$ cat src/rtl/rpsc_pkg.sv
// Shared types and helpers for the RPSC RF-permit interlock latch.
// FSM state encoding, illegal-state recovery target and priority encoder.
package rpsc_pkg;

  typedef enum logic [1:0] {
    PERMIT  = 2'd0,
    TRIPPED = 2'd1,
    RESTORE = 2'd2
  } rpsc_state_e;

  // The unused code 3 is treated as corrupted state and forced to the fail-safe state.
  localparam rpsc_state_e RECOVERY_STATE = TRIPPED;

  // Lowest set bit wins; returns 0 for an all-zero vector.
  function automatic logic [4:0] lowest_set_index(input logic [31:0] v);
    logic [4:0] idx;
    idx = 5'd0;
    for (int i = 31; i >= 0; i--) begin
      if (v[i]) idx = 5'(i);
    end
    return idx;
  endfunction

endpackage

$ cat src/rtl/rpsc_debounce.sv
// One fault channel: two-flop synchroniser followed by a run-length debouncer.
// The debounced bit only moves after DEBOUNCE consecutive samples disagreeing with it.
module rpsc_debounce #(
  parameter int DEBOUNCE = 4
) (
  input  logic clk,
  input  logic rst,
  input  logic i_raw,
  output logic o_deb
);

  logic       sync_q1;
  logic       sync_q2;
  logic [7:0] run_cnt;
  logic       deb_q;

  // NOTE: every clocked block uses non-blocking assignments so all flops sample pre-edge values.
  always_ff @(posedge clk or posedge rst) begin
    if (rst) begin
      sync_q1 <= 1'b0;
      sync_q2 <= 1'b0;
    end else begin
      sync_q1 <= i_raw;
      sync_q2 <= sync_q1;
    end
  end

  always_ff @(posedge clk or posedge rst) begin
    if (rst) begin
      run_cnt <= 8'd0;
      deb_q   <= 1'b0;
    end else if (sync_q2 == deb_q) begin
      run_cnt <= 8'd0;
    end else if (run_cnt == 8'(DEBOUNCE - 1)) begin
      run_cnt <= 8'd0;
      deb_q   <= sync_q2;
    end else begin
      run_cnt <= run_cnt + 8'd1;
    end
  end

  assign o_deb = deb_q;

endmodule

$ cat src/rtl/rpsc_interlock_latch.sv
// RF-permit interlock: debounced fault channels, sticky fault latch, first-cause record
// and ack + timed restore. Define RPSC_TRIP_COUNT_EN to build the saturating trip counter.
module rpsc_interlock_latch
  import rpsc_pkg::*;
#(
  parameter int N_FAULT     = 8,
  parameter int DEBOUNCE    = 4,
  parameter int RESTORE_CYC = 1000
) (
  input  logic                       clk,
  input  logic                       reset,
  input  logic [N_FAULT-1:0]         i_fault,
  input  logic [N_FAULT-1:0]         i_mask,
  input  logic                       i_ack,
  output logic                       o_Not_RF_PERM,
  output logic                       o_Not_Alarm,
  output logic [N_FAULT-1:0]         o_fault_latched,
  output logic [$clog2(N_FAULT)-1:0] o_first_fault,
  output logic                       o_first_valid,
  output logic [1:0]                 o_state,
  output logic [15:0]                o_trip_count
);

  localparam int FW = $clog2(N_FAULT);
  localparam int RW = ($clog2(RESTORE_CYC) < 1) ? 1 : $clog2(RESTORE_CYC);

  logic [1:0]         rst_sync;
  logic               rst_int;
  logic [N_FAULT-1:0] deb;
  logic [N_FAULT-1:0] f;
  logic               any_f;

  rpsc_state_e        state;
  logic [N_FAULT-1:0] latched;
  logic [FW-1:0]      first_idx;
  logic               first_valid;
  logic [RW-1:0]      restore_cnt;

  // Assert asynchronously, release only after two clean edges so no flop sees a runt release.
  always_ff @(posedge clk or posedge reset) begin
    if (reset) rst_sync <= 2'b11;
    else       rst_sync <= {rst_sync[0], 1'b0};
  end
  assign rst_int = rst_sync[1];

  for (genvar i = 0; i < N_FAULT; i++) begin : g_ch
    rpsc_debounce #(.DEBOUNCE(DEBOUNCE)) u_deb (
      .clk   (clk),
      .rst   (rst_int),
      .i_raw (i_fault[i]),
      .o_deb (deb[i])
    );
  end

  assign f     = deb & ~i_mask;
  assign any_f = |f;

  always_ff @(posedge clk or posedge rst_int) begin
    if (rst_int) begin
      state       <= TRIPPED;
      latched     <= '0;
      first_idx   <= '0;
      first_valid <= 1'b0;
      restore_cnt <= '0;
    end else begin
      case (state)
        PERMIT: begin
          if (any_f) begin
            state       <= TRIPPED;
            latched     <= latched | f;
            first_idx   <= FW'(lowest_set_index(32'(f)));
            first_valid <= 1'b1;
          end
        end
        TRIPPED: begin
          latched <= latched | f;
          if (i_ack && !any_f) begin
            state       <= RESTORE;
            restore_cnt <= '0;
          end
        end
        RESTORE: begin
          if (any_f) begin
            state   <= TRIPPED;
            latched <= latched | f;
            if (!first_valid) begin
              first_idx   <= FW'(lowest_set_index(32'(f)));
              first_valid <= 1'b1;
            end
          end else if (restore_cnt == RW'(RESTORE_CYC - 1)) begin
            state       <= PERMIT;
            latched     <= '0;
            first_idx   <= '0;
            first_valid <= 1'b0;
          end else begin
            restore_cnt <= restore_cnt + 1'b1;
          end
        end
        default: state <= RECOVERY_STATE;
      endcase
    end
  end

`ifdef RPSC_TRIP_COUNT_EN
  logic [15:0] trip_cnt;
  logic        trip_event;

  assign trip_event = any_f && (state == PERMIT || state == RESTORE);

  always_ff @(posedge clk or posedge rst_int) begin
    if (rst_int)                                  trip_cnt <= 16'd0;
    else if (trip_event && trip_cnt != 16'hFFFF)  trip_cnt <= trip_cnt + 16'd1;
  end
  assign o_trip_count = trip_cnt;
`else
  assign o_trip_count = 16'h0;
`endif

  // Permit is decoded only from the state register, never from the fault inputs.
  assign o_Not_RF_PERM   = (state != PERMIT);
  assign o_Not_Alarm     = ~|latched;
  assign o_fault_latched = latched;
  assign o_first_fault   = first_idx;
  assign o_first_valid   = first_valid;
  assign o_state         = state;

endmodule

$ cat config.mk
export PLATFORM = asap7
export DESIGN_NAME = rpsc_interlock_latch
export DESIGN_NICKNAME = d
export VERILOG_FILES = /design/src/rtl/rpsc_pkg.sv /design/src/rtl/rpsc_debounce.sv /design/src/rtl/rpsc_interlock_latch.sv
export SDC_FILE = /design/constraint.sdc
export NUM_CORES = 1
export LEC_CHECK = 0
export BUFFER_PORTS_ARGS = -buffer_cell BUFx2_ASAP7_75t_R
export CAP_MARGIN = 20
export CORE_MARGIN = 1
export CORE_UTILIZATION = 60
export CORNER = WC
export DETAILED_ROUTE_END_ITERATION = 10
export PLACE_DENSITY_LB_ADDON = 0.2
export SYNTH_ARGS = -nofsm -noshare
export SYNTH_HDL_FRONTEND = slang
export SYNTH_SLANG_ARGS = --single-unit
$ cat constraint.sdc
# times in ps, capacitances in fF
create_clock -name clk -period 910 [get_ports clk]
set_input_delay 273 -clock clk [delete_from_list [all_inputs] [get_ports clk]]
set_output_delay 273 -clock clk [all_outputs]
set_load 2 [all_outputs]
Word level (Yosys, flattened, before mapping)
Index checks and enable logic that the tools add are counted.

operators by class
  add/subtract/negate cells = 9
  equality and inequality tests = 25
  mux-type cells = 46
  bitwise gates (word level) = 11
  reductions and logical operators = 23

operator list
  kind                     count
  $mux W8                  19
  $add A8 B1 Y8 const B    8
  $eq A8 B2 Y1 const B     8
  $mux W3                  12
  $mux W10                 3
  $pmux W8 S3              1
  $pmux W10 S2             1
  $reduce_and A2 Y1        8
  $reduce_or A8 Y1         2
  $add A10 B1 Y10 const B  1
  $eq A10 B10 Y1 const B   1
  $reduce_and A3 Y1        3
  $and A8 B8 Y8            1
  $eq A1 B1 Y1             8
  $mux W2                  4
  $ne A2 B2 Y1 const B     4
  $not A1 Y1               8
  $not A8 Y8               1
  $or A8 B8 Y8             1
  $reduce_and A4 Y1        2
  $ne A3 B3 Y1 const B     2
  $pmux W2 S3              1
  $pmux W3 S2              1
  $reduce_bool A2 Y1       3
  8 further kinds          11

word-level totals
  register bits after elaboration = 114
  input bits = 19
  output and inout bits = 32
  logic and storage cells = 152

Depth between registers and ports, before layout
Gate-level depths: netlist (run 1).

  depth after elaboration = 13
  gate-level depth with buffers = 8
  gate-level depth less buffers = 5

Cells and area by module
From an unflattened synthesis (run 1), not the netlist that was laid out.

unflattened totals
  cells, all modules = 536
  area total of the unflattened synthesis = 84.739 µm²

modules (own cells, without submodules)
  module                times used  cells each  area an instance (µm²)  seq. area each (µm²)
  rpsc_debounce         8           44          7.523                   4.170
  rpsc_interlock_latch  1           184         24.553                  9.856

Worst setup path after synthesis (run 1)
OpenSTA, ideal clock, no wires.

  path type = input-to-reg
  from = in i_mask[7]
  to = reg restore_cnt[4]
  setup time = 10.9 ps
  data arrival time = 564.8 ps
  required time = 899.1 ps
  setup slack = 334.3 ps
  cell stages on the path = 7
  path buffers = 2
  cell sequence = OAI22x1 > OR5x1 > AO221x1 > BUFx6f > AO21x1 > AO32x1 > BUFx3

between the ends
  cells in the longest elaborated chain, start to end = 7
  elaborated cells on any way between the ends = 8
  classes of those cells = 2 x eq/ne; 2 x bitwise; 4 x reduce/logical

ends and longest elaborated chain
  item                                    RTL line                    source
  start: declaration                      rpsc_interlock_latch.sv:13  input logic [N_FAULT-1:0] i_mask,
  $not A8 Y8 (*)                          rpsc_interlock_latch.sv:55  assign f = deb & ~i_mask;
  $and A8 B8 Y8 (*)                       rpsc_interlock_latch.sv:55
  $reduce_or A8 Y1 (*)                    rpsc_interlock_latch.sv:56  assign any_f = |f;
  $logic_not A1 Y1                        rpsc_interlock_latch.sv:77  if (i_ack && !any_f) begin
  $logic_and A1 B1 Y1                     rpsc_interlock_latch.sv:77
  $ne A2 B2 Y1 (no source line)           -
  $reduce_and A4 Y1 (no source line) (*)  -
  end signal: assignment                  rpsc_interlock_latch.sv:96  restore_cnt <= restore_cnt + 1'b1;
  end: declaration                        rpsc_interlock_latch.sv:37  logic [RW-1:0] restore_cnt;

Every way passes the cells marked *; elsewhere a longest branch is shown, timed or not.
A chain may end at the register's enable or synchronous reset.

Worst setup path in the final report (run 1)
  from = reg state[0], in the netlist o_state[0]
  to = out o_state[0]

RTL lines
  item                      RTL line                    source
  start: declaration        rpsc_interlock_latch.sv:33  rpsc_state_e state;
  start signal: assignment  rpsc_interlock_latch.sv:60  state <= TRIPPED;
  start signal: assignment  rpsc_interlock_latch.sv:69  state <= TRIPPED;
  start signal: assignment  rpsc_interlock_latch.sv:78  state <= RESTORE;
  end: declaration          rpsc_interlock_latch.sv:20  output logic [1:0] o_state,

No word-level cell between the ends.

==> reports/results.txt, run 1 <==
Status = complete, no violations
# hold bufs at CTS = 0
Post-synthesis adder-cell area fraction = 0%
Register area share after synthesis = 53.8%
Sink Count = 114
Pin count of the biggest net entering global routing = 92
Post-Syn Area per Cell = 0.155 um^2
Xor/xnor share of the synthesized area = 4.80%
Worst-path clk slew = 20 ps
CP Max Fanout = 17
Tcrit/Tclk final = 79.2%
Grt total ovfl = 0
Leakage power figure = 931 nW
Layout area overhead = 17.9%
Post-layout min period = 721 ps
Post-synthesis sequential element count = 114
Num CTS Buffers = 17
Die Span Y = 13.6 um
M3 Wirelength = 694 um
Crit path kind = flip-flop to primary output
Final Hold Viols = 0
Layout cell share with drive strength beyond 1 = 24.6%
TritonRoute pass-1 iters = 4
Final Slew Violations = 0
Worst Hold Depth = 1
Core box area = 130 um^2
CTS max path bufs = 2
Post-Syn Area = 80.3 um^2
Compound-Gate Fraction of Synth Area = 9.48%
# DRC = 0
Die span in x = 13.6 um
Worst skew pair latency = 122 ps
Maxcap violations = 0
Count leader, synth = DFFASRHQNx1
CP Launch Type = flip-flop
Worst-margin pin slew = 225 ps
Post-DP HPWL = 964 um
First-pass GRT wire length = 2.21 mm
1st-iter DRT viols = 111
Peak supply drop = 0.00178 V
Via count = 5177
DP Cell Count = 744
Vias in the first global route = 4879
Commonest cells post-synth = 114 x DFFASRHQNx1, 52 x AND3x1, 47 x INVx1, 41 x NAND2x1, 40 x AND2x2
# setup viols final = 0
Final std cells w/o fill = 775
Area leader, netlist = DFFASRHQNx1
Sw frac = 30.6%
Critical path arrival = 448 ps
Final net count = 698
GPL Wtd Cong = 0.570
ANT nets after route = 0
Power Density = 3840 nW/um^2
Rows = 42
Synth Flop Type = DFFASRHQNx1
Wl on M2 = 448 um
# IOs = 51
Routed WL per cell = 1.72 um
Worst hold path class = flip-flop to flip-flop
Total negative setup slack = 0 ps
Largest family of logic cells by synthesized area = simple AND/OR/NAND/NOR gates
Slew margin rel. = 29.8%
Synth cell types = 34
Req. time, crit path = 637 ps
CTS tree = built
Simple-gate portion of the synthesized area = 26.8%
Post-CTS setup buffer count = 0
RSZ-0062 raised after global routing = false
Flop pwr share = 37.7%
I/O Buffers = 34
Switching pwr = 0.000111 W
Synth top area share = 53.8%
Full die area = 184 um^2
Int Pwr = 0.000251 W
YS warnings = 1
Clock Power Share = 37.7%
WL final = 1.33 mm
H-tree level count = 4
Async S/R FF share, synth = 100%
Detailed-route vias per instance = 6.68
Share of power burned in combinational logic = 24.6%
Max Clock Skew = 7.13 ps
Cells on worst reg2reg path = 4
Tot GR Track Use = 9.45%
Fmax = 1.39 GHz
Root buf cell = BUFx4
Mapped Cells = 518
Top layer in use = M5
CP Capture Type = primary output
Routed M4 length = 152 um
Initial core utilization = 61.5%
Synth area leaders = DFFASRHQNx1 54%, AND3x1 5.7%, XOR2x2 4.8%
PostCTS Resize Cnt = 0
# diodes = 0
## through the flow
step / instance area (um^2) / power [W] / hold slack (ps) / setup WS (ps) / utilization, %
after detailed placement: 89.2 / 0.000228 / 68.7 / 294 / 68.4
after CTS: 94.6 / 0.000364 / 62.8 / 187 / 72.5
after global placement: 89.2 / 0.000226 / 67.5 / 301 / 68.4
after floorplan: 85.9 / 0.000214 / 67.2 / 145 / -
final: 94.6 / 0.000363 / 61.7 / 189 / 72.5
after global routing: 94.6 / 0.000375 / 64.7 / 171 / 72.5
## worst paths after layout
path | from | end | slack [ps]
max | o_state[0] | o_state[0] | 189
min | g_ch[7].u_deb.sync_q1 | g_ch[7].u_deb.sync_q2 | 62
max reg2reg | o_state[0] | o_fault_latched[2] | 447
min reg2reg | g_ch[7].u_deb.sync_q1 | g_ch[7].u_deb.sync_q2 | 62
max in group asynchronous | rst_sync[1] | o_state[0] | 666
min in group asynchronous | rst_sync[1] | g_ch[2].u_deb.sync_q1 | 113
## cells by family after synthesis
family                 count (synthesis)
other                                  2
flip-flops                           114
AND/OR/NAND/NOR                      236
AO/OA/AOI/OAI                         71
XOR/XNOR                              24
buffers and inverters                 71
## layout make-up
class                      instances  area [um^2]
clock buffer                      30         5.35
clock inverter                     1       0.0729
fill                             691         35.8
inverter                          48         2.11
multi-input combinational        331         33.0
sequential                       114         43.2
tap                               84         2.45
tie                              131         5.73
timing repair buffer              36         2.70
## cells in the final DEF, fill, tap and decap left out, types with 24 or more instances in the layout
cell	count
DFFASRHQNx1	114
TIEHIx1	114
AND3x1	52
INVx1	47
NAND2x1	41
AND2x2	40
BUFx2	39
OR3x1	29
AO21x1	29
XOR2x2	24
## sequential cells by signal (all words and copies together) (netlist names)
register and count:
o_first_fault 3, g_ch.u_deb.run_cnt 64, o_state 2, g_ch.u_deb.sync_q2 8, o_fault_latched 8, g_ch.u_deb.o_deb 8, o_first_valid 1, rst_sync 2
restore_cnt 10, g_ch.u_deb.sync_q1 8
## power by group through the flow
stage	Combinational (W)	Clock, W	Sequential (W)
after floorplan	0.0000783	0	0.000136
after detailed placement	0.0000891	0	0.000138
after global routing	0.0000941	0.000142	0.000139
after CTS	0.0000894	0.000138	0.000137
after global placement	0.0000879	0	0.000138
final	0.0000895	0.000137	0.000137
## per-layer routing
layer,up-vias,global-route usage (%)
M1,1928,-
M2,2898,20.4
M3,310,19.0
M4,41,4.00
M5,0,3.31
M6,0,0
M7,-,0
## critical path, stage by stage (launching register included)
cell,delay (ps)
DFFASRHQNx1,171
INVx1,95
BUFx2,59
(Power assumes the default switching activity.)
==> run 2: changes to the inputs <==
--- a/config.mk
+++ b/config.mk
@@ -5,6 +5,7 @@
 export SDC_FILE = /design/constraint.sdc
 export NUM_CORES = 1
 export LEC_CHECK = 0
+export ABC_AREA = 1
 export BUFFER_PORTS_ARGS = -buffer_cell BUFx2_ASAP7_75t_R
 export CAP_MARGIN = 20
 export CORE_MARGIN = 1
==> constraint.sdc (replaced) <==
# times in ps, capacitances in fF
create_clock -name clk -period 750 [get_ports clk]
set_input_delay 225 -clock clk [delete_from_list [all_inputs] [get_ports clk]]
set_output_delay 225 -clock clk [all_outputs]
set_load 2 [all_outputs]
==> reports/results.txt, run 2 <==
Status = complete, no violations
Post-layout min period = 584 ps
# diodes = 0 (unchanged)
Via count = 5428 (+4.8%)
H-tree level count = 4 (unchanged)
# DRC = 0 (unchanged)
Crit path kind = flip-flop to primary output
Post-Syn Area = 86.1 um^2 (+7.3%)
Power Density = 5270 nW/um^2 (+37%)
Slew margin rel. = 36.2% (+6.4 points)
RSZ-0062 raised after global routing = false
Crit path buffers/inverters = 1 (-1)
Layout cell share with drive strength beyond 1 = 19.2% (-5.4 points)
CP max-delay cell = DFFASRHQNx1
Core box area = 142 um^2 (+8.7%)
Area leader, netlist = DFFASRHQNx1
Reg-to-Reg Start = o_state[1]
Max incr delay on CP = 92 ps (-79 ps)
Most frequent cells in the layout = 114 x DFFASRHQNx1, 114 x TIEHIx1, 108 x INVx1
CP Max Fanout = 2 (-15)
Biggest regs = g_ch.u_deb.run_cnt (64), restore_cnt (10)
Worst hold path class = flip-flop to flip-flop
TritonRoute pass-1 iters = 3 (-1)
PostCTS Resize Cnt = 0 (unchanged)
Tot Pwr = 0.000530 W (+46%)
Root buf cell = BUFx4
Stages on worst setup path = 3 (+1)
WL final = 1.35 mm (+1.7%)
Post-CTS setup buffer count = 0 (unchanged)
Routed WL per cell = 1.57 um (-8.7%)
Post-Syn Area per Cell = 0.144 um^2 (-6.9%)
Vias in the first global route = 5181 (+6.2%)
Post-synthesis sequential element count = 114 (unchanged)
Peak supply drop = 0.00198 V (+11%)
Maxcap violations = 0 (unchanged)
First-pass GRT wire length = 2.28 mm (+3.0%)
Final Slew Violations = 0 (unchanged)
Worst setup path startpoint = o_fault_latched[4]
# IOs = 51 (unchanged)
Worst path cell trace = AND4x1 -> AND5x1 -> BUFx2
Worst-margin pin slew = 204 ps (-20.4 ps)
Worst skew pair latency = 122 ps (about the same)
CP Launch Type = flip-flop
Pin count of the biggest net entering global routing = 82 (-11%)
Cells on worst reg2reg path = 7 (+3)
Setup crit end = o_Not_Alarm
Commonest cells post-synth = 114 x DFFASRHQNx1, 108 x INVx1, 66 x NOR2x1, 52 x OAI21x1, 44 x NAND2x1
Final net count = 781 (+12%)
YS warnings = 1 (unchanged)
Sink Count = 114 (unchanged)
Detailed-route vias per instance = 6.29 (-5.8%)
# setup viols final = 0 (unchanged)
Largest reg by FF count = g_ch.u_deb.run_cnt
Leakage power figure = 950 nW (+2.1%)
Mapped Cells = 597 (+15%)
GPL Wtd Cong = 0.563 (-1.1%)
Fillers = 719 (+4.1%)
CTS tree = built
Full die area = 195 um^2 (+6.2%)
Layout area overhead = 16.8%
Max reg flops = 64 (unchanged)
Grt total ovfl = 0 (unchanged)
Async S/R FF share, synth = 100% (unchanged)
1st-iter DRT viols = 147 (+32%)
# hold bufs at CTS = 0 (unchanged)
Delay-heaviest family, CP = simple AND/OR/NAND/NOR gates
M3 Wirelength = 731 um (+5.3%)
ANT nets after route = 0 (unchanged)
Synth top area share = 50.2% (-3.6 points)
Num CTS Buffers = 17 (unchanged)
Critical path arrival = 359 ps (-89 ps)
Min Hold Slack = 64.6 ps (+2.91 ps)
Synth area leaders = DFFASRHQNx1 50%, OAI21x1 7.0%, NOR2x1 6.7%
Wl on M2 = 469 um (+4.7%)
R2R setup slack = 288 ps (-159 ps)
CTS max path bufs = 2 (unchanged)
Max Clock Skew = 7.42 ps (+0.284 ps)
Tcrit/Tclk final = 77.8%
Register area share after synthesis = 50.2% (-3.6 points)
Synth cell types = 32 (-5.9%)
Final Hold Viols = 0 (unchanged)
Rows = 44 (+4.8%)
Die Span Y = 14.0 um (+3.0%)
Post-DP HPWL = 1.03 mm (+7.2%)
Die span in x = 14.0 um (+3.0%)
R2r endpoint = o_fault_latched[0]
Worst-path clk slew = 21 ps (about the same)
CP Capture Type = primary output
Initial core utilization = 60.7% (-0.81 points)
I/O Buffers = 34 (unchanged)
Count leader, synth = DFFASRHQNx1
Routed M4 length = 112 um (-26%)
Total negative setup slack = 0 ps (unchanged)
Worst Hold Depth = 1 (unchanged)
Tot GR Track Use = 9.01% (-0.44 points)
Req. time, crit path = 525 ps (-112 ps)
Synth Flop Type = DFFASRHQNx1
Fmax = 1.71 GHz
[run 2: cell types whose count changed after synthesis, sizes merged, moves of 13 or more]
cell / change
XOR2: -21
OAI21: +37
OR3: -26
AND3: -24
INV: +64
OR4: -14
NOR2: +61
AO21: +13
OR2: -20
[run 2: worst min-delay path by stage]
stage                                     start  slack [ps]               endpoint
final                               rst_sync[0]          65            rst_sync[1]
after global placement    g_ch[6].u_deb.sync_q1          67  g_ch[6].u_deb.sync_q2
after floorplan           g_ch[0].u_deb.sync_q1          67  g_ch[0].u_deb.sync_q2
after global routing      g_ch[2].u_deb.sync_q1          68  g_ch[2].u_deb.sync_q2
after CTS                           rst_sync[0]          65            rst_sync[1]
after detailed placement  g_ch[2].u_deb.sync_q1          68  g_ch[2].u_deb.sync_q2
[run 2: cell type report]
cell class	count	area, um^2	area share (%)
sequential	114	43.2	43.0
clock buffer	26	4.80	4.77
inverter	112	5.12	5.09
tap	88	2.57	2.55
timing repair buffer	36	2.70	2.68
multi-input combinational	350	36.0	35.7
clock inverter	6	0.496	0.493
tie	131	5.73	5.70
[run 2: worst register-to-register path: cells and delay by family (launching register included)]
family | cells | stage delay, ps
buffers and inverters | 1 | 24
AO/OA/AOI/OAI | 2 | 111
flip-flops | 1 | 145
AND/OR/NAND/NOR | 4 | 143
[run 2: logic make-up after synthesis]
group                  share of synthesized area [%]
AO/OA/AOI/OAI                                   14.9
other                                          0.102
XOR/XNOR                                        2.05
flip-flops                                      50.2
AND/OR/NAND/NOR                                 24.9
buffers and inverters                           7.94
[run 2: layer usage]
layer / share of wire (%) / global-route usage [%] / vias to the layer above
M1: - / - / 2074
M2: 35 / 18.1 / 3036
M3: 54 / 19.2 / 272
M4: 8.3 / 3.80 / 46
M5: 3.0 / 2.88 / 0
M6: 0 / 0 / 0
M7: 0 / 0 / -
[run 2: metrics by stage]
stage | setup slack, ps | utilization [%] | instances | area [um^2]
finish | 166 | 70.9 | 863 | 101
global route | 150 | 70.9 | 863 | 101
CTS | 162 | 70.9 | 863 | 101
detailed placement | 175 | 67.2 | 831 | 95.3
global placement | 185 | 67.2 | 831 | 95.3
floorplan | -14.9 | - | 726 | 91.7
[run 2: where the power goes]
| part | internal [W] | total (W) | switching (W) |
|---|---|---|---|
| Sequential | 0.000144 | 0.000173 | 0.0000291 |
| Clock | 0.000104 | 0.000162 | 0.0000572 |
| Combinational | 0.0000760 | 0.000196 | 0.000119 |
| Total | 0.000324 | 0.000530 | 0.000205 |
==> run 3: changes to the inputs <==
==> constraint.sdc (replaced) <==
# times in ps, capacitances in fF
create_clock -name clk -period 553 [get_ports clk]
set_input_delay 165.9 -clock clk [delete_from_list [all_inputs] [get_ports clk]]
set_output_delay 165.9 -clock clk [all_outputs]
set_load 2 [all_outputs]
==> reports/results.txt, run 3 (synthesis gave the netlist of run 2 again) <==
GPL Wtd Cong = 0.573 (+1.7%)
WL final = 1.38 mm (+1.8%)
Clock Power Share = 31.0% (+0.5 points)
Routed WL per cell = 1.59 um (+1.3%)
H-tree level count = 4 (unchanged)
Int Pwr = 0.000446 W (+38%)
Reg-to-Reg Start = o_state[1]
Worst-margin pin slew = 203 ps (-0.711 ps)
Layout area overhead = 17.3%
# hold bufs at CTS = 0 (unchanged)
Slew margin rel. = 36.4% (+0.22 points)
Final net count = 785 (+0.51%)
Worst-path clk slew = 21 ps (about the same)
Crit path kind = flip-flop to primary output
Max Clock Skew = 7.48 ps (+0.0670 ps)
Post-DP HPWL = 1.04 mm (+0.66%)
Tot GR Track Use = 9.25% (+0.24 points)
Share of power burned in combinational logic = 36.7% (-0.2 points)
Initial core utilization = 60.7% (unchanged)
# setup viols final = 0 (unchanged)
Final Slew Violations = 0 (unchanged)
Post-layout min period = 524 ps
TritonRoute pass-1 iters = 2 (-1)
Biggest regs = g_ch.u_deb.run_cnt (64), restore_cnt (10)
CTS max path bufs = 2 (unchanged)
CP Launch Type = flip-flop
Largest reg by FF count = g_ch.u_deb.run_cnt
Status = complete, no violations
# IOs = 51 (unchanged)
Final Hold Viols = 0 (unchanged)
Peak supply drop = 0.00291 V (+47%)
Leakage power figure = 957 nW (+0.64%)
Die Span Y = 14.0 um (unchanged)
Routed M4 length = 101 um (-9.8%)
Full die area = 195 um^2 (unchanged)
Critical path arrival = 358 ps (about the same)
Die span in x = 14.0 um (unchanged)
Total negative setup slack = 0 ps (unchanged)
CTS tree = built
Most frequent cells in the layout = 114 x DFFASRHQNx1, 114 x TIEHIx1, 108 x INVx1
Final core occ = 71.2% (+0.27 points)
RSZ-0062 raised after global routing = false
ANT nets after route = 0 (unchanged)
Worst skew pair latency = 123 ps (about the same)
Worst setup path startpoint = o_state[0]
Vias in the first global route = 5242 (+1.2%)
Worst hold path class = input pin to flip-flop
Via count = 5453 (+0.46%)
Flop pwr share = 32.2% (-0.4 points)
# diodes = 0 (unchanged)
Pin count of the biggest net entering global routing = 31 (-62%)
Hold_sp = i_fault[2]
CP Max Fanout = 7 (+5)
Root buf cell = BUFx4
Detailed-route vias per instance = 6.29 (about the same)
Req. time, crit path = 387 ps (-138 ps)
M3 Wirelength = 736 um (+0.68%)
Layout cell share with drive strength beyond 1 = 19.6% (+0.41 points)
Grt total ovfl = 0 (unchanged)
Sink Count = 114 (unchanged)
R2R setup slack = 87 ps (-201 ps)
Num CTS Buffers = 17 (unchanged)
Core box area = 142 um^2 (unchanged)
# DRC = 0 (unchanged)
Power Density = 7200 nW/um^2 (+37%)
Sw frac = 38.5% (-0.23 points)
PostCTS Resize Cnt = 0 (unchanged)
Wl on M2 = 491 um (+4.7%)
First-pass GRT wire length = 2.32 mm (+1.7%)
Post-CTS setup buffer count = 0 (unchanged)
I/O Buffers = 34 (unchanged)
Maxcap violations = 0 (unchanged)
Switching pwr = 0.000280 W (+36%)
CP Capture Type = primary output
Max reg flops = 64 (unchanged)
Rows = 44 (unchanged)
Tcrit/Tclk final = 94.8%
Fmax = 1.91 GHz
1st-iter DRT viols = 103 (-30%)
run 3: layer usage:
metal	track usage, %	share of wire, %	vias to the layer above
M1	-	-	2082
M2	18.9	36	3078
M3	19.5	53	237
M4	3.19	7.3	56
M5	3.63	3.5	0
M6	0	0	0
M7	0	0	-
run 3: worst paths after layout:
kind	to	cells past startpoint
min in group asynchronous	rst_sync[0]	2
worst min register to register	g_ch[0].u_deb.sync_q2	1
worst max register to register	o_fault_latched[7]	7
max in group asynchronous	g_ch[1].u_deb.run_cnt[6]	1
worst min-delay path	g_ch[2].u_deb.sync_q1	1
worst max-delay path	o_Not_RF_PERM	2
run 3: power by group through the flow:
stage               clock network (W)  registers, W  logic (W)
global placement                    0      0.000236   0.000262
global route                 0.000235      0.000237   0.000281
floorplan                           0      0.000231   0.000236
CTS                          0.000228      0.000234   0.000268
detailed placement                  0      0.000237   0.000267
finish                       0.000226      0.000234   0.000267
run 3: metrics by stage:
step | instances | total power [W] | setup WS [ps] | instance area (um^2) | hold WS [ps]
6_report | 867 | 0.000727 | 28.7 | 101 | 43.8
5_1_grt | 867 | 0.000754 | 13.5 | 101 | 33.8
4_1_cts | 867 | 0.000730 | 26.5 | 101 | 41.0
3_5_place_dp | 835 | 0.000504 | 39.1 | 95.5 | 67.9
3_3_place_gp | 835 | 0.000498 | 47.1 | 95.5 | 67.5
2_1_floorplan | 726 | 0.000467 | -212 | 91.7 | 67.2
run 3: area by class of cell:
| cell class | count | area, um^2 |
|---|---|---|
| sequential | 114 | 43.2 |
| multi-input combinational | 350 | 36.0 |
| clock inverter | 5 | 0.437 |
| timing repair buffer | 40 | 2.93 |
| clock buffer | 27 | 5.00 |
| fill | 724 | 40.8 |
| tap | 88 | 2.57 |
| tie | 131 | 5.73 |
| inverter | 112 | 5.12 |
run 3: worst max-delay path: stages (launching register included):
cell and delay (ps):
DFFASRHQNx1 153, NAND2x1 40, BUFx2 41
